==> src/rtl/seg7_pkg.sv <==
// Shared constants and types for the seven-segment scan controller.
// Segment bus order is {dp,g,f,e,d,c,b,a}, active-high.
package seg7_pkg;

    localparam logic [7:0] SEG_BLANK = 8'h00;
    localparam int         DP_BIT    = 7;

    // Glyphs in {g,f,e,d,c,b,a} order, indexed by hex value 0..F.
    localparam logic [6:0] HEX_GLYPH [16] = '{
        7'h3F, 7'h06, 7'h5B, 7'h4F, 7'h66, 7'h6D, 7'h7D, 7'h07,
        7'h7F, 7'h6F, 7'h77, 7'h7C, 7'h39, 7'h5E, 7'h79, 7'h71
    };

    typedef enum logic [1:0] {
        IDLE,
        DWELL,
        GUARD
    } seg7_state_e;

endpackage

==> src/rtl/seg7_hex_encode.sv <==
// Combinational hex nibble to seven-segment glyph, {g..a} order.
module seg7_hex_encode
    import seg7_pkg::*;
(
    input  logic [3:0] i_nibble,
    output logic [6:0] o_seg
);

    always_comb begin
        o_seg = HEX_GLYPH[i_nibble];
    end

endmodule

==> src/rtl/seg7_scan_ctrl.sv <==
// Multiplexed seven-segment scan controller with a double-buffered display value
// that is only replaced at frame boundaries, so a frame never mixes two values.
module seg7_scan_ctrl
    import seg7_pkg::*;
#(
    parameter int NUM_DIGITS   = 4,
    parameter int DWELL_CYCLES = 1000,
    parameter int GUARD_CYCLES = 2
) (
    input  logic                    Clk,
    input  logic                    Rst,
    input  logic                    LoadValid,
    output logic                    LoadReady,
    input  logic [4*NUM_DIGITS-1:0] LoadValue,
    input  logic [NUM_DIGITS-1:0]   LoadDp,
    input  logic                    BlankLeading,
    output logic [7:0]              SegOut,
    output logic [NUM_DIGITS-1:0]   DigitEn,
    output logic                    FrameDone
);

    localparam int MAX_PHASE = (DWELL_CYCLES >= GUARD_CYCLES) ?
                               ((DWELL_CYCLES > 1) ? DWELL_CYCLES : 1) : GUARD_CYCLES;
    localparam int CNT_W     = $clog2(MAX_PHASE + 1);
    localparam int IDX_W     = (NUM_DIGITS > 1) ? $clog2(NUM_DIGITS) : 1;

    localparam logic [CNT_W-1:0] DWELL_LAST = CNT_W'(DWELL_CYCLES - 1);
    localparam logic [CNT_W-1:0] GUARD_LAST = CNT_W'((GUARD_CYCLES > 0) ? GUARD_CYCLES - 1 : 0);
    localparam logic [IDX_W-1:0] IDX_LAST   = IDX_W'(NUM_DIGITS - 1);

    seg7_state_e               r_state;
    logic [CNT_W-1:0]          r_cnt;
    logic [IDX_W-1:0]          r_idx;

    logic [4*NUM_DIGITS-1:0]   r_disp_val;
    logic [NUM_DIGITS-1:0]     r_disp_dp;
    logic                      r_disp_blank;

    logic                      r_pend_full;
    logic [4*NUM_DIGITS-1:0]   r_pend_val;
    logic [NUM_DIGITS-1:0]     r_pend_dp;
    logic                      r_pend_blank;

    logic [7:0]                r_seg;
    logic [NUM_DIGITS-1:0]     r_digit_en;
    logic                      r_frame_done;

    seg7_state_e               w_nxt_state;
    logic [CNT_W-1:0]          w_nxt_cnt;
    logic [IDX_W-1:0]          w_nxt_idx;
    logic                      w_digit_end;
    logic                      w_commit;
    logic                      w_xfer;

    logic [4*NUM_DIGITS-1:0]   w_nxt_val;
    logic [NUM_DIGITS-1:0]     w_nxt_dp;
    logic                      w_nxt_blank;

    logic [3:0]                w_nibble;
    logic                      w_dp;
    logic                      w_upper_zero;
    logic                      w_blank;
    logic [NUM_DIGITS-1:0]     w_onehot;
    logic [6:0]                w_glyph;
    logic [7:0]                w_seg_nxt;

    function automatic logic f_is_boundary(input seg7_state_e st,
                                           input logic [CNT_W-1:0] cnt,
                                           input logic [IDX_W-1:0] idx);
        if (GUARD_CYCLES == 0)
            return (idx == IDX_LAST) && (st == DWELL) && (cnt == DWELL_LAST);
        else
            return (idx == IDX_LAST) && (st == GUARD) && (cnt == GUARD_LAST);
    endfunction

    assign w_xfer = LoadValid && !r_pend_full;

    always_comb begin
        w_nxt_state = r_state;
        w_nxt_cnt   = r_cnt;
        w_nxt_idx   = r_idx;
        w_commit    = 1'b0;
        w_digit_end = 1'b0;
        unique case (r_state)
            IDLE: begin
                if (r_pend_full) begin
                    w_commit    = 1'b1;
                    w_nxt_state = DWELL;
                    w_nxt_cnt   = '0;
                    w_nxt_idx   = '0;
                end
            end
            DWELL: begin
                if (r_cnt == DWELL_LAST) begin
                    if (GUARD_CYCLES == 0) begin
                        w_digit_end = 1'b1;
                    end else begin
                        w_nxt_state = GUARD;
                        w_nxt_cnt   = '0;
                    end
                end else begin
                    w_nxt_cnt = r_cnt + 1'b1;
                end
            end
            GUARD: begin
                if (r_cnt == GUARD_LAST)
                    w_digit_end = 1'b1;
                else
                    w_nxt_cnt = r_cnt + 1'b1;
            end
            default: w_nxt_state = IDLE;
        endcase
        // Last digit's exit is the frame boundary: wrap and take the pending value.
        if (w_digit_end) begin
            w_nxt_state = DWELL;
            w_nxt_cnt   = '0;
            if (r_idx == IDX_LAST) begin
                w_nxt_idx = '0;
                w_commit  = r_pend_full;
            end else begin
                w_nxt_idx = r_idx + 1'b1;
            end
        end
    end

    // Outputs are registered, so glyph selection looks at next-cycle state and value.
    assign w_nxt_val   = w_commit ? r_pend_val   : r_disp_val;
    assign w_nxt_dp    = w_commit ? r_pend_dp    : r_disp_dp;
    assign w_nxt_blank = w_commit ? r_pend_blank : r_disp_blank;

    always_comb begin
        w_nibble     = '0;
        w_dp         = 1'b0;
        w_onehot     = '0;
        w_upper_zero = 1'b1;
        for (int unsigned i = 0; i < NUM_DIGITS; i++) begin
            if (w_nxt_idx == IDX_W'(i)) begin
                w_nibble    = w_nxt_val[4*i +: 4];
                w_dp        = w_nxt_dp[i];
                w_onehot[i] = 1'b1;
            end
            if ((IDX_W'(i) >= w_nxt_idx) && (w_nxt_val[4*i +: 4] != 4'h0))
                w_upper_zero = 1'b0;
        end
    end

    assign w_blank = w_nxt_blank && w_upper_zero && (w_nxt_idx != '0);

    seg7_hex_encode u_hex_encode (
        .i_nibble (w_nibble),
        .o_seg    (w_glyph)
    );

    always_comb begin
        w_seg_nxt         = SEG_BLANK;
        w_seg_nxt[6:0]    = w_blank ? 7'h00 : w_glyph;
        w_seg_nxt[DP_BIT] = w_dp;
    end

    always_ff @(posedge Clk) begin
        if (Rst) begin
            r_state      <= IDLE;
            r_cnt        <= '0;
            r_idx        <= '0;
            r_disp_val   <= '0;
            r_disp_dp    <= '0;
            r_disp_blank <= 1'b0;
            r_pend_full  <= 1'b0;
            r_pend_val   <= '0;
            r_pend_dp    <= '0;
            r_pend_blank <= 1'b0;
            r_seg        <= SEG_BLANK;
            r_digit_en   <= '0;
            r_frame_done <= 1'b0;
        end else begin
            r_state <= w_nxt_state;
            r_cnt   <= w_nxt_cnt;
            r_idx   <= w_nxt_idx;
            if (w_commit) begin
                r_disp_val   <= r_pend_val;
                r_disp_dp    <= r_pend_dp;
                r_disp_blank <= r_pend_blank;
                r_pend_full  <= 1'b0;
            end
            if (w_xfer) begin
                r_pend_val   <= LoadValue;
                r_pend_dp    <= LoadDp;
                r_pend_blank <= BlankLeading;
                r_pend_full  <= 1'b1;
            end
            if (w_nxt_state == DWELL) begin
                r_seg      <= w_seg_nxt;
                r_digit_en <= w_onehot;
            end else begin
                r_seg      <= SEG_BLANK;
                r_digit_en <= '0;
            end
            r_frame_done <= f_is_boundary(w_nxt_state, w_nxt_cnt, w_nxt_idx);
        end
    end

    assign LoadReady = !r_pend_full;
    assign SegOut    = r_seg;
    assign DigitEn   = r_digit_en;
    assign FrameDone = r_frame_done;

endmodule

==> config.mk <==
export PLATFORM = asap7
export DESIGN_NAME = seg7_scan_ctrl
export DESIGN_NICKNAME = d
export VERILOG_FILES = /design/src/rtl/seg7_pkg.sv /design/src/rtl/seg7_hex_encode.sv /design/src/rtl/seg7_scan_ctrl.sv
export SDC_FILE = /design/constraint.sdc
export NUM_CORES = 1
export LEC_CHECK = 0
export BUFFER_PORTS_ARGS = -buffer_cell BUFx4_ASAP7_75t_R
export CORE_ASPECT_RATIO = 1.5
export CORE_MARGIN = 2
export CORE_UTILIZATION = 54
export CORNER = BC
export DETAILED_ROUTE_END_ITERATION = 7
export PLACE_DENSITY = 0.78
export SLEW_MARGIN = 20
export SYNTH_ARGS = -nofsm -noshare
export SYNTH_HDL_FRONTEND = slang
export SYNTH_SLANG_ARGS = --single-unit
==> constraint.sdc <==
# times in ps, capacitances in fF
create_clock -name Clk -period 280 [get_ports Clk]
set_clock_uncertainty 15 [all_clocks]
set_input_delay 0 -clock Clk [delete_from_list [all_inputs] [get_ports Clk]]
set_output_delay 0 -clock Clk [all_outputs]
set_load 3 [all_outputs]
---- Yosys cells after proc, flatten, opt, wreduce, memory -nomap -nowiden ----
Memories as Yosys holds them, arrays and structs flattened. A register that Yosys moved wholly into a read port is not among the register bits.
Cells that the tools add are included.
storage, ports and cells
  output and inout bits ................... 14
  ROM bits ................................ 112
  memories ................................ 1
  register bits after elaboration ......... 63
  input port bits ......................... 24
  logic and storage cells ................. 91
memories
  name              depth  bits a word  read ports  clocked after Yosys merged registers in  write ports  RTL line               text
  (name not given)  16     7            1           1                                        0            seg7_hex_encode.sv:10  o_seg = HEX_GLYPH[i_nibble];
operators by class
  reduce and logical (&&, ||, !) cells .... 19
  bitwise operators ....................... 2
  muxes and demuxes ....................... 40
  $add $sub $neg .......................... 2
  $lt $le $gt $ge ......................... 3
  equality and inequality tests ........... 11
operators with widths
  kind                     count
  $mux W10                 4
  $pmux W10 S3             1
  $mux W1                  21
  $eq A10 B1 Y1 const B    2
  $mux W4                  5
  $mux W16                 1
  $reduce_bool A4 Y1       4
  $mux W2                  7
  $add A10 B1 Y10 const B  1
  $eq A10 B10 Y1 const B   1
  $eq A2 B2 Y1 const B     5
  $logic_and A1 B1 Y1      8
  $eq A2 B1 Y1 const B     3
  $pmux W2 S3              1
  $not A4 Y5               1
  $ge A1 B2 Y1 const A     2
  $logic_not A2 Y1         2
  $reduce_bool A2 Y1       2
  $reduce_or A3 Y1         1
  $add A2 B1 Y2 const B    1
  $ge A2 B2 Y1 const A     1
  $reduce_or A2 Y1         1
  $logic_not A1 Y1         1
  $not A1 Y1               1

---- Depth between registers and ports, before layout ----
Gate-level depths: netlist (run 1).
  word-level depth ........................ 14
  gate-level depth with buffers ........... 12

---- Hierarchy ----
Synthesis (run 1) repeated with hierarchy kept, for this count alone.
unflattened totals
  cell total of the unflattened synthesis .. 415
  area, all modules ....................... 54.646 um^2
modules (own cells, without submodules)
  module           times used  area each (um^2)  seq. area each (um^2)  cells each
  seg7_scan_ctrl   1           51.001            20.412                 379
  seg7_hex_encode  1           3.645             0.000                  36

---- Least setup slack after synthesis (run 1) ----
Ideal clock, no wire load.
  path type ............................... flip-flop to flip-flop
  start ................................... reg r_pend_full
  end ..................................... reg r_seg[6], in the netlist SegOut[6]
  clock period less this slack ............ 327.7 ps
  arrival time ............................ 302.7 ps
  stages on the path, launching flop included .. 12
  path slack .............................. -47.7 ps
  path through ............................ DFFHQNx1 > INVx1 > OA211x2 > BUFx2 > OAI21x1 > BUFx6f > AO21x1 > NOR3x1 > OR4x2 > OA31x2 > OR3x1 > OA211x2
on the way
  longest elaborated chain between the ends .. 14
RTL lines
  element                           RTL line               text
  start: declaration                seg7_scan_ctrl.sv:39   logic r_pend_full;
  start signal: assignment          seg7_scan_ctrl.sv:168  r_pend_full <= 1'b0;
  start signal: assignment          seg7_scan_ctrl.sv:183  r_pend_full <= 1'b0;
  start signal: assignment          seg7_scan_ctrl.sv:189  r_pend_full <= 1'b1;
  $mux W1                           seg7_scan_ctrl.sv:86   if (r_pend_full) begin
  $mux W1                           seg7_scan_ctrl.sv:84   unique case (r_state)
  $mux W1                           seg7_scan_ctrl.sv:117  if (r_idx == IDX_LAST) begin
  $mux W1                           seg7_scan_ctrl.sv:114  if (w_digit_end) begin
  $mux W16                          --
  $reduce_bool A4 Y1                seg7_scan_ctrl.sv:142  if ((IDX_W'(i) >= w_nxt_idx) && (w_nxt_val[4*i +: 4] != 4'h0))
  $logic_and A1 B1 Y1               seg7_scan_ctrl.sv:142
  $mux W1 (4 in a row)              seg7_scan_ctrl.sv:142
  $logic_and A1 B1 Y1 (2 in a row)  seg7_scan_ctrl.sv:147  assign w_blank = w_nxt_blank && w_upper_zero && (w_nxt_idx != '0);
  $reduce_or A3 Y1 (no line)        --
  end: declaration                  seg7_scan_ctrl.sv:44   logic [7:0] r_seg;
Several ways; a longest one is shown, not always the timed one.
A chain may end at the register's enable or synchronous reset.

---- Worst setup path after layout (run 1) ----
  start ................................... reg r_cnt[7]
  end ..................................... reg r_seg[2], in the netlist SegOut[2]
on the way
  longest elaborated chain between the ends .. 14
RTL lines
  element                           RTL line               text
  start: declaration                seg7_scan_ctrl.sv:32   logic [CNT_W-1:0] r_cnt;
  start signal: assignment          seg7_scan_ctrl.sv:177  r_cnt <= w_nxt_cnt;
  $eq A10 B1 Y1                     seg7_scan_ctrl.sv:106  if (r_cnt == GUARD_LAST)
  $mux W1                           seg7_scan_ctrl.sv:106
  $mux W1                           seg7_scan_ctrl.sv:84
  $mux W1                           seg7_scan_ctrl.sv:114
  $mux W16                          --
  $reduce_bool A4 Y1                seg7_scan_ctrl.sv:142
  $logic_and A1 B1 Y1               seg7_scan_ctrl.sv:142
  $mux W1 (4 in a row)              seg7_scan_ctrl.sv:142
  $logic_and A1 B1 Y1 (2 in a row)  seg7_scan_ctrl.sv:147
  $reduce_or A3 Y1 (no line)        --
Several ways; a longest one is shown, not always the timed one.

==> results of run 1 <==
-- layout make-up --
cell class	count	area share
well taps	88	0.03313
clock buffers	14	0.02861
repair buffers	233	0.2611
flip-flops and latches	70	0.2643
multi-input cells	289	0.3950
inverters	27	0.01562
clock inverters	2	0.002259
-- critical path: stages, from the launching register on --
cell	delay (ps)
DFFHQNx2	49
AND2x4	18
AND5x2	26
OAI21x1	22
BUFx6f	21
AO21x2	21
NOR3x1	14
OR4x2	40
OR3x1	25
OR2x2	17
OA211x2	24
-- placed cells by master (no fill, tap or decap), types with 2 or more instances in the layout --
cell type,Yosys,layout
AND2x2,14,14
AND2x4,1,2
AND3x1,13,12
AND4x1,7,5
AND4x2,0,3
AND5x1,3,3
AO211x2,2,2
AO21x1,34,27
AO21x2,0,7
AO221x1,3,2
AOI21x1,10,10
BUFx2,16,93
BUFx24,0,2
BUFx3,3,92
BUFx4,0,46
BUFx4f,4,3
BUFx6f,4,10
DFFHQNx1,70,66
DFFHQNx2,0,4
INVx1,27,25
INVx2,0,2
NAND2x1,41,41
NAND3x1,4,4
NOR2x1,32,30
NOR2x2,0,2
NOR3x1,6,6
OA211x2,55,55
OA21x2,7,7
OA31x2,2,2
OAI21x1,10,10
OR2x2,12,12
OR3x1,19,17
OR3x2,1,3
OR4x1,2,2
-- logic make-up after synthesis --
logic type,share of synthesized area
adder cells (fa/ha/maj),0.002430
buffers and inverters,0.06778
AO/OA/AOI/OAI,0.2692
flip-flops,0.3781
AND/OR/NAND/NOR,0.2825
-- sequential cells by signal, summed over array words and instances (netlist names), 2 cells and up --
signal	cells
DigitEn	4
r_cnt	10
r_idx	2
r_disp_val	16
r_pend_dp	4
SegOut	8
r_disp_dp	4
r_pend_val	16
r_state	2
-- metrics by stage --
step	cells	setup slack, ps	util
2_1_floorplan	411	-22.91	-
3_3_place_gp	596	-18.15	0.6877
3_5_place_dp	596	-19.17	0.6877
4_1_cts	716	-11.89	0.7962
5_1_grt	723	-20.38	0.8048
6_report	723	-17.49	0.8048
-- where the power goes --
| part | switching, mW | internal, mW | leakage [nW] |
|---|---|---|---|
| combinational | 0.148 | 0.183 | 42.7 |
| sequential | 0.0149 | 0.416 | 11.6 |
| clock | 0.148 | 0.213 | 2.09 |
| total | 0.311 | 0.812 | 56.3 |
-- how the worst max path moves through the flow --
stage	cells after the start	start	to	slack, ps
after floorplan	11	r_cnt[1]	SegOut[6]	-23
after global placement	10	r_cnt[3]	SegOut[0]	-18
after detailed placement	10	r_cnt[3]	SegOut[0]	-19
after CTS	10	r_cnt[6]	SegOut[6]	-12
after global routing	10	r_cnt[7]	SegOut[6]	-20
final	10	r_cnt[7]	SegOut[2]	-17
-- timing repair --
action	CTS	global route
setup buffers	8	6
pin swaps	7	9
gates cloned	4	1
setup endpoints to repair	8	8
gates resized for setup	12	6
hold buffers	92	0
hold endpoints to repair	49	0
-- per-layer routing --
metal | wire [um] | global-route usage | up-vias
M4 | 116 | 0.02466 | 59
M7 | 0 | 0 | -
M5 | 63 | 0.03585 | 0
M1 | - | - | 1900
M2 | 417 | 0.1479 | 2583
M6 | 0 | 0 | 0
M3 | 839 | 0.2144 | 325
==> metrics, run 1 <==
Max VDD drop=3.969 mV; Worst Slack Setup Final=-17.49 ps; Num CTS Buffers=9; antenna-violating nets left=0; Post-Syn Nets=approximately 440; # DRC=0; Hold Path Sink=r_state[0]; crit end category=flop; RePlAce Congestion=0.5781; CTS root buf=BUFx4; failing checks=setup timing; status=finished, violations left; Final Cell Area=just under 80 um2; I/O pin cnt=38; Final TNS setup=-116.0 ps; vias per std cell=6.732; critical path class=reg2reg; R2R Setup Slk=-17 ps; count of final hold-check violations=0; Synth Warn #=1; synth cell count leaders=DFFHQNx1, OA211x2, NAND2x1; Design Power=1.123 mW; Post-Synthesis Cells=411; H-Tree Depth=3; worst min-delay path startpoint=Rst; max cap viols=0; Leak Pwr=56.33 nW; crit path launch type=flop; f_max=3361 MHz; Final Setup Violations=8; post-synthesis register bit count=70; Final #Nets=654; async set-or-reset flop fraction in the synthesized netlist=0; crit path DAT=roughly 330 ps; Die Height=16.25 um; register area=20.47 um2; period utilization=1.062; row count=44; R2R depth=10; average size of a mapped cell=roughly 0.13 um2; drt pass-1 iters=6; Reg-to-Reg Start=r_cnt[7]; Max Root-Sink Buffers=2; die area=197.6 um2; vias in the first global route=4718; min Tclk post-route=297.5 ps; hold path depth=6; CP Max Fanout=8; Mapped Area=53.99 um2; Slew @ Worst Pin=129.0 ps; CORE AREA=96.23 um2; total number of vias=between 4000 and 5000; chip width=12.16 um; Hold WS=5.106 ps; Worst-Skew Late Latency=48 ps; antenna diode count=0; largest net degree at the start of global routing=31; fin. max-slew vios=0; initial cell density of the core=0.5611; post-DR wirelength/cell=1.986 um; GRT Total Usage=0.08848; synthesis-to-finish area growth=43.45%; cell taking the most area after synthesis=DFFHQNx1; share of cells above drive strength 1=0.5843; RSZ-0062 raised after global routing=yes; Clk pin slew, worst setup/hold paths=17 ps; Synth top area share=0.3781; Data required, critical path=between 300 and 400 ps; power density over cell area=roughly 14000 mW/mm2; DRT iter0 DRCs=approximately 140; DP Wirelength=around 850 um; Hold Path Class=in2reg; number of fill cells=389; register area share after synthesis=0.3781; area post-placement=66.18 um2; Port Buffers=37; worst r2r dst=SegOut[2]; worst rel slew slack=0.5968; synth top area cells=DFFHQNx1, OA211x2, NAND2x1; ys flop type=DFFHQNx1; Detailed Route WL=1436 um; multi-input logic area=around 31 um2; count leader, synth=DFFHQNx1; first-pass GRT wire length=2260 um; Yosys cell types=36; Sink Count=70; CTS tree=done; gr ovfl total=0
Power figures use the tool's default switching activity.
==> inputs of run 2 (changes only) <==
Settings changed: CELL_PAD_IN_SITES_DETAIL_PLACEMENT from default to 2, CELL_PAD_IN_SITES_GLOBAL_PLACEMENT from default to 2, CORE_UTILIZATION 54 to 36, PLACE_DENSITY 0.78 to default, PLACE_DENSITY_LB_ADDON from default to 0.1.
==> metrics, run 2 (synthesized netlist as in run 1, its figures left out) <==
worst min-delay path startpoint=LoadValue[15]; CORE AREA=144.9 um2 (+51%); die area=266.0 um2 (+35%); crit end category=flop; Clock power frac=0.313 (-0.008); Port Buffers=37 (unchanged); sw frac=0.2951 (+0.01833); Hold Path Sink=r_pend_val[15]; leading cell type in the layout, fill and taps excluded=BUFx3; Num CTS Buffers=9 (unchanged); Slew @ Worst Pin=96.19 ps (-32.83 ps); Pint=0.7863 mW (-3.1%); initial cell density of the core=0.3727 (-0.1884); failing checks=setup timing; Hold Path Class=in2reg; share of cells above drive strength 1=0.5931 (+0.008808); Data required, critical path=307 ps (-4 ps); min Tclk post-route=297.4 ps (-0.1331 ps); post-DR wirelength/cell=2.407 um (+21%); critical path class=reg2reg; RePlAce Congestion=0.5596 (-3.2%); biggest regs=r_disp_val x16, r_pend_val x16, r_cnt x10; row count=54 (+23%); crit path launch type=flop; CTS tree=done; I/O pin cnt=38 (unchanged); H-Tree Depth=3 (unchanged); first-pass GRT wire length=2734 um (+21%); Final TNS setup=-118.0 ps (-2.041 ps); GRT Total Usage=0.08151 (-0.006966); DRT iter0 DRCs=94 (-34%); vias in the first global route=5059 (+7.2%); status=finished, violations left; worst rel slew slack=0.6994 (+0.1026); total number of vias=4871 (+0.082%); most frequent cells in the layout=BUFx3, BUFx2, DFFHQNx1, OA211x2, BUFx4; share of power burned in registers=0.386 (+0.002); R2R depth=10 (unchanged); DP Wirelength=1052 um (+24%); Max Root-Sink Buffers=2 (unchanged); Sink Count=70 (unchanged); Max VDD drop=6.459 mV (+63%); synthesis-to-finish area growth=44.23%; Final Setup Violations=9 (+1); Detailed Route WL=1786 um (+24%); largest net degree at the start of global routing=43 (+39%); gr ovfl total=0 (unchanged); crit path DAT=324 ps (-4 ps); final core utilization=0.5375 (-0.2673); fin. max-slew vios=0 (unchanged); CP Max Fanout=5 (-3); count of final hold-check violations=0 (unchanged); RSZ-0062 raised after global routing=yes; antenna diode count=0 (unchanged); worst r2r dst=FrameDone; Leak Pwr=56.14 nW (-0.33%); Reg-to-Reg Start=r_cnt[7]; chip width=14.00 um (+15%); Die Height=19.00 um (+17%); max cap viols=0 (unchanged); drt pass-1 iters=4 (-2); Worst Slack Setup Final=-17.36 ps (+0.1331 ps); period utilization=1.062 (about the same); Design Power=1.116 mW (-0.63%); vias per std cell=6.565 (-2.5%); f_max=3363 MHz (about the same); power density over cell area=14330 mW/mm2 (-1.2%); hold path depth=6 (unchanged); Worst-Skew Late Latency=50 ps (+2 ps); Clk pin slew, worst setup/hold paths=22 ps (+5 ps); antenna-violating nets left=0 (unchanged); R2R Setup Slk=-17 ps (about the same); Logic pwr share=0.301 (+0.006); Final #Nets=653 (-0.15%); CTS root buf=BUFx4; # DRC=0 (unchanged); Switch Pwr=0.3292 mW (+6.0%)
run 2: timing repair:
item	CTS	global route
setup endpoints to repair	8	10
hold endpoints to repair	53	0
resized for setup	20	2
hold buffers	90	0
setup buffers	9	7
gates cloned	6	0
pin swaps	18	9
run 2: cell type report:
cell class,instances,area (um2)
well taps,108,3.149
clock inverters,4,0.3937
clock buffers,12,1.866
inverters,27,1.210
flip-flops and latches,70,20.47
fillers,1014,67.00
multi-input cells,289,30.71
repair buffers,232,20.08
run 2: metal layers:
layer,track usage,wire length (um)
M5,0.02448,58
M6,0,0
M2,0.1373,564
M7,0,0
M4,0.01943,81
M3,0.2057,1082
run 2: critical path, stage by stage (launching register included):
cell,delay [ps]
DFFHQNx2,47
BUFx3,20
OR3x1,21
OR5x1,41
NAND3x1,30
NAND2x2,14
AOI211x1,13
AO21x1,17
OA211x2,20
OA211x2,20
AND5x1,30
run 2: how the worst max path moves through the flow:
stage	from	to	slack, ps	cells past startpoint
global placement	r_cnt[3]	SegOut[5]	-17	10
finish	r_cnt[7]	FrameDone	-17	10
global route	r_cnt[8]	SegOut[6]	-24	10
detailed placement	r_cnt[6]	SegOut[6]	-21	10
floorplan	r_cnt[1]	SegOut[6]	-23	11
CTS	r_cnt[5]	SegOut[6]	-12	10
run 2: power groups by stage:
stage | Sequential (mW) | Clock (mW) | Combinational [mW]
after CTS | 0.431 | 0.347 | 0.327
after global placement | 0.444 | 0 | 0.280
after detailed placement | 0.445 | 0 | 0.283
after floorplan | 0.443 | 0 | 0.201
final | 0.431 | 0.349 | 0.336
after global routing | 0.432 | 0.360 | 0.349
run 2: stage by stage:
stage	setup WS, ps	cell area, um2	hold slack [ps]	std cells
final	-17.36	77.87	7.820	742
after global routing	-23.98	77.87	6.260	742
after CTS	-12.04	77.19	4.299	735
after detailed placement	-20.63	66.59	13.03	614
after global placement	-16.92	66.59	12.87	614
after floorplan	-22.91	54.53	-3.924	411
==> inputs of run 3 (changes only) <==
--- a/constraint.sdc
+++ b/constraint.sdc
@@ -5,2 +5,2 @@
 set_output_delay 0 -clock Clk [all_outputs]
-set_load 3 [all_outputs]
+set_load 1 [all_outputs]
==> metrics, run 3 (synthesized netlist as in run 1, its figures left out) <==
status=finished, violations left; placed instance count=614 (unchanged); slowest stage delay, CP=47 ps (about the same); CP max-delay cell=DFFHQNx2; CORE AREA=144.9 um2 (unchanged); H-Tree Depth=3 (unchanged); count of final hold-check violations=0 (unchanged); drt pass-1 iters=4 (unchanged); Hold WS=8.778 ps (+0.9582 ps); Max Root-Sink Buffers=2 (unchanged); Slew @ Worst Pin=126.9 ps (+30.72 ps); Worst-Skew Late Latency=49 ps (about the same); gr ovfl total=0 (unchanged); row count=54 (unchanged); Design Power=1.061 mW (-4.9%); Port Buffers=37 (unchanged); Final TNS setup=-134.0 ps (-16.01 ps); pre-CTS WS=-26.06 ps (-5.429 ps); CTS tree=done; first-pass GRT wire length=2643 um (-3.3%); largest net degree at the start of global routing=31 (-28%); critical path buffer and inverter count=1 (unchanged); CP most frequent cell=OA211x2; CP Max Fanout=11 (+6); min Tclk post-route=301.9 ps (+4.524 ps); share of cells above drive strength 1=0.5908 (-0.002223); I/O pin cnt=38 (unchanged); Final Setup Violations=8 (-1); Worst Slack Setup Final=-21.88 ps (-4.524 ps); biggest regs=r_disp_val x16, r_pend_val x16, r_cnt x10; Top delay family on crit path=simple AND/OR/NAND/NOR gates; synthesis-to-finish area growth=43.48%; fin. max-slew vios=0 (unchanged); Leak Pwr=55.72 nW (-0.75%); vias per std cell=6.401 (-2.5%); Finished Layout Cells=741 (-0.13%); leading cell type in the layout, fill and taps excluded=BUFx2; Final #Nets=652 (-0.15%); initial cell density of the core=0.3727 (unchanged); critical path class=reg2reg; period utilization=1.078 (+0.01616); RePlAce Congestion=0.5422 (-3.1%); Max VDD drop=6.387 mV (-1.1%); DRT iter0 DRCs=110 (+17%); Clk pin slew, worst setup/hold paths=22 ps (about the same); Sink Count=70 (unchanged); CP Cell Sequence=AND4x1, AND5x2, BUFx6f, OA211x2, AO21x2, NOR3x1, OR4x2, OA31x2, OR3x1, OA211x2; crit path launch type=flop; crit path DAT=332 ps (+8 ps); RSZ-0062 raised after global routing=yes; Hold Path Class=in2reg; CTS root buf=BUFx4; antenna diode count=0 (unchanged); Num CTS Buffers=9 (unchanged); crit end category=flop; post-DR wirelength/cell=2.290 um (-4.9%); worst rel slew slack=0.6034 (-0.09600); vias in the first global route=5052 (-0.14%); total number of vias=4743 (-2.6%); Data required, critical path=311 ps (+4 ps); # DRC=0 (unchanged); die area=266.0 um2 (unchanged); most frequent cells in the layout=BUFx2, BUFx3, DFFHQNx1, OA211x2, BUFx4; power density over cell area=13690 mW/mm2 (-4.4%); antenna-violating nets left=0 (unchanged); DP Wirelength=1063 um (+1.0%); max cap viols=0 (unchanged); failing checks=setup timing; f_max=3313 MHz (-1.5%); chip width=14.00 um (unchanged); Detailed Route WL=1697 um (-5.0%); GRT Total Usage=0.07807 (-0.003436); Die Height=19.00 um (unchanged)
## run 3: cell count changes in the layout (fill, tap and decap cells not counted), sizes merged
cell  change
AND2      -1
BUF       -1
INV       +1
## run 3: layout make-up
| cell class | count | area (um2) |
|---|---|---|
| multi-input combinational | 288 | 30.55 |
| clock inverter | 5 | 0.4811 |
| sequential | 70 | 20.47 |
| fill | 1026 | 67.40 |
| inverter | 27 | 1.210 |
| clock buffer | 11 | 1.429 |
| timing repair buffer | 232 | 20.18 |
| tap | 108 | 3.149 |
## run 3: worst min-delay path: stages
cell and delay [ps]:
BUFx2 10, BUFx2 12, BUFx4 17, BUFx2 13, OA211x2 21, BUFx2 13
## run 3: routing by layer
layer / wire length, um / global-route usage / vias to the layer above
M1: - / - / 1895
M3: 1007 / 0.1949 / 178
M7: 0 / 0 / -
M5: 66 / 0.02581 / 0
M6: 0 / 0 / 0
M4: 76 / 0.01765 / 44
M2: 547 / 0.1328 / 2626
## run 3: where the power goes
part | switching (mW) | leakage (nW) | internal (mW)
Sequential | 0.0147 | 11.6 | 0.415
Combinational | 0.147 | 42.6 | 0.180
Clock | 0.161 | 1.56 | 0.142
## run 3: stage by stage
| stage | util | area, um2 |
|---|---|---|
| after floorplan | - | 54.70 |
| after global placement | 0.4606 | 66.73 |
| after detailed placement | 0.4606 | 66.73 |
| after CTS | 0.5311 | 76.94 |
| after global routing | 0.5347 | 77.46 |
| final | 0.5347 | 77.46 |
## run 3: final timing paths
| path | endpoint | slack, ps | from | cells after the start |
|---|---|---|---|---|
| min reg2reg | r_disp_val[0] | 33 | r_disp_val[0] | 2 |
| min | r_pend_val[12] | 9 | LoadValue[12] | 6 |
| max reg2reg | SegOut[6] | -22 | r_cnt[6] | 10 |
| max | SegOut[6] | -22 | r_cnt[6] | 10 |
## run 3: what timing repair did
item | 4_1_cts | 5_1_grt
resized for setup | 9 | 3
pin swaps | 11 | 9
setup buffers | 11 | 5
hold buffers | 93 | 0
cloned | 2 | 0
endpoints found under the setup margin | 8 | 9
endpoints found under the hold margin | 49 | 0
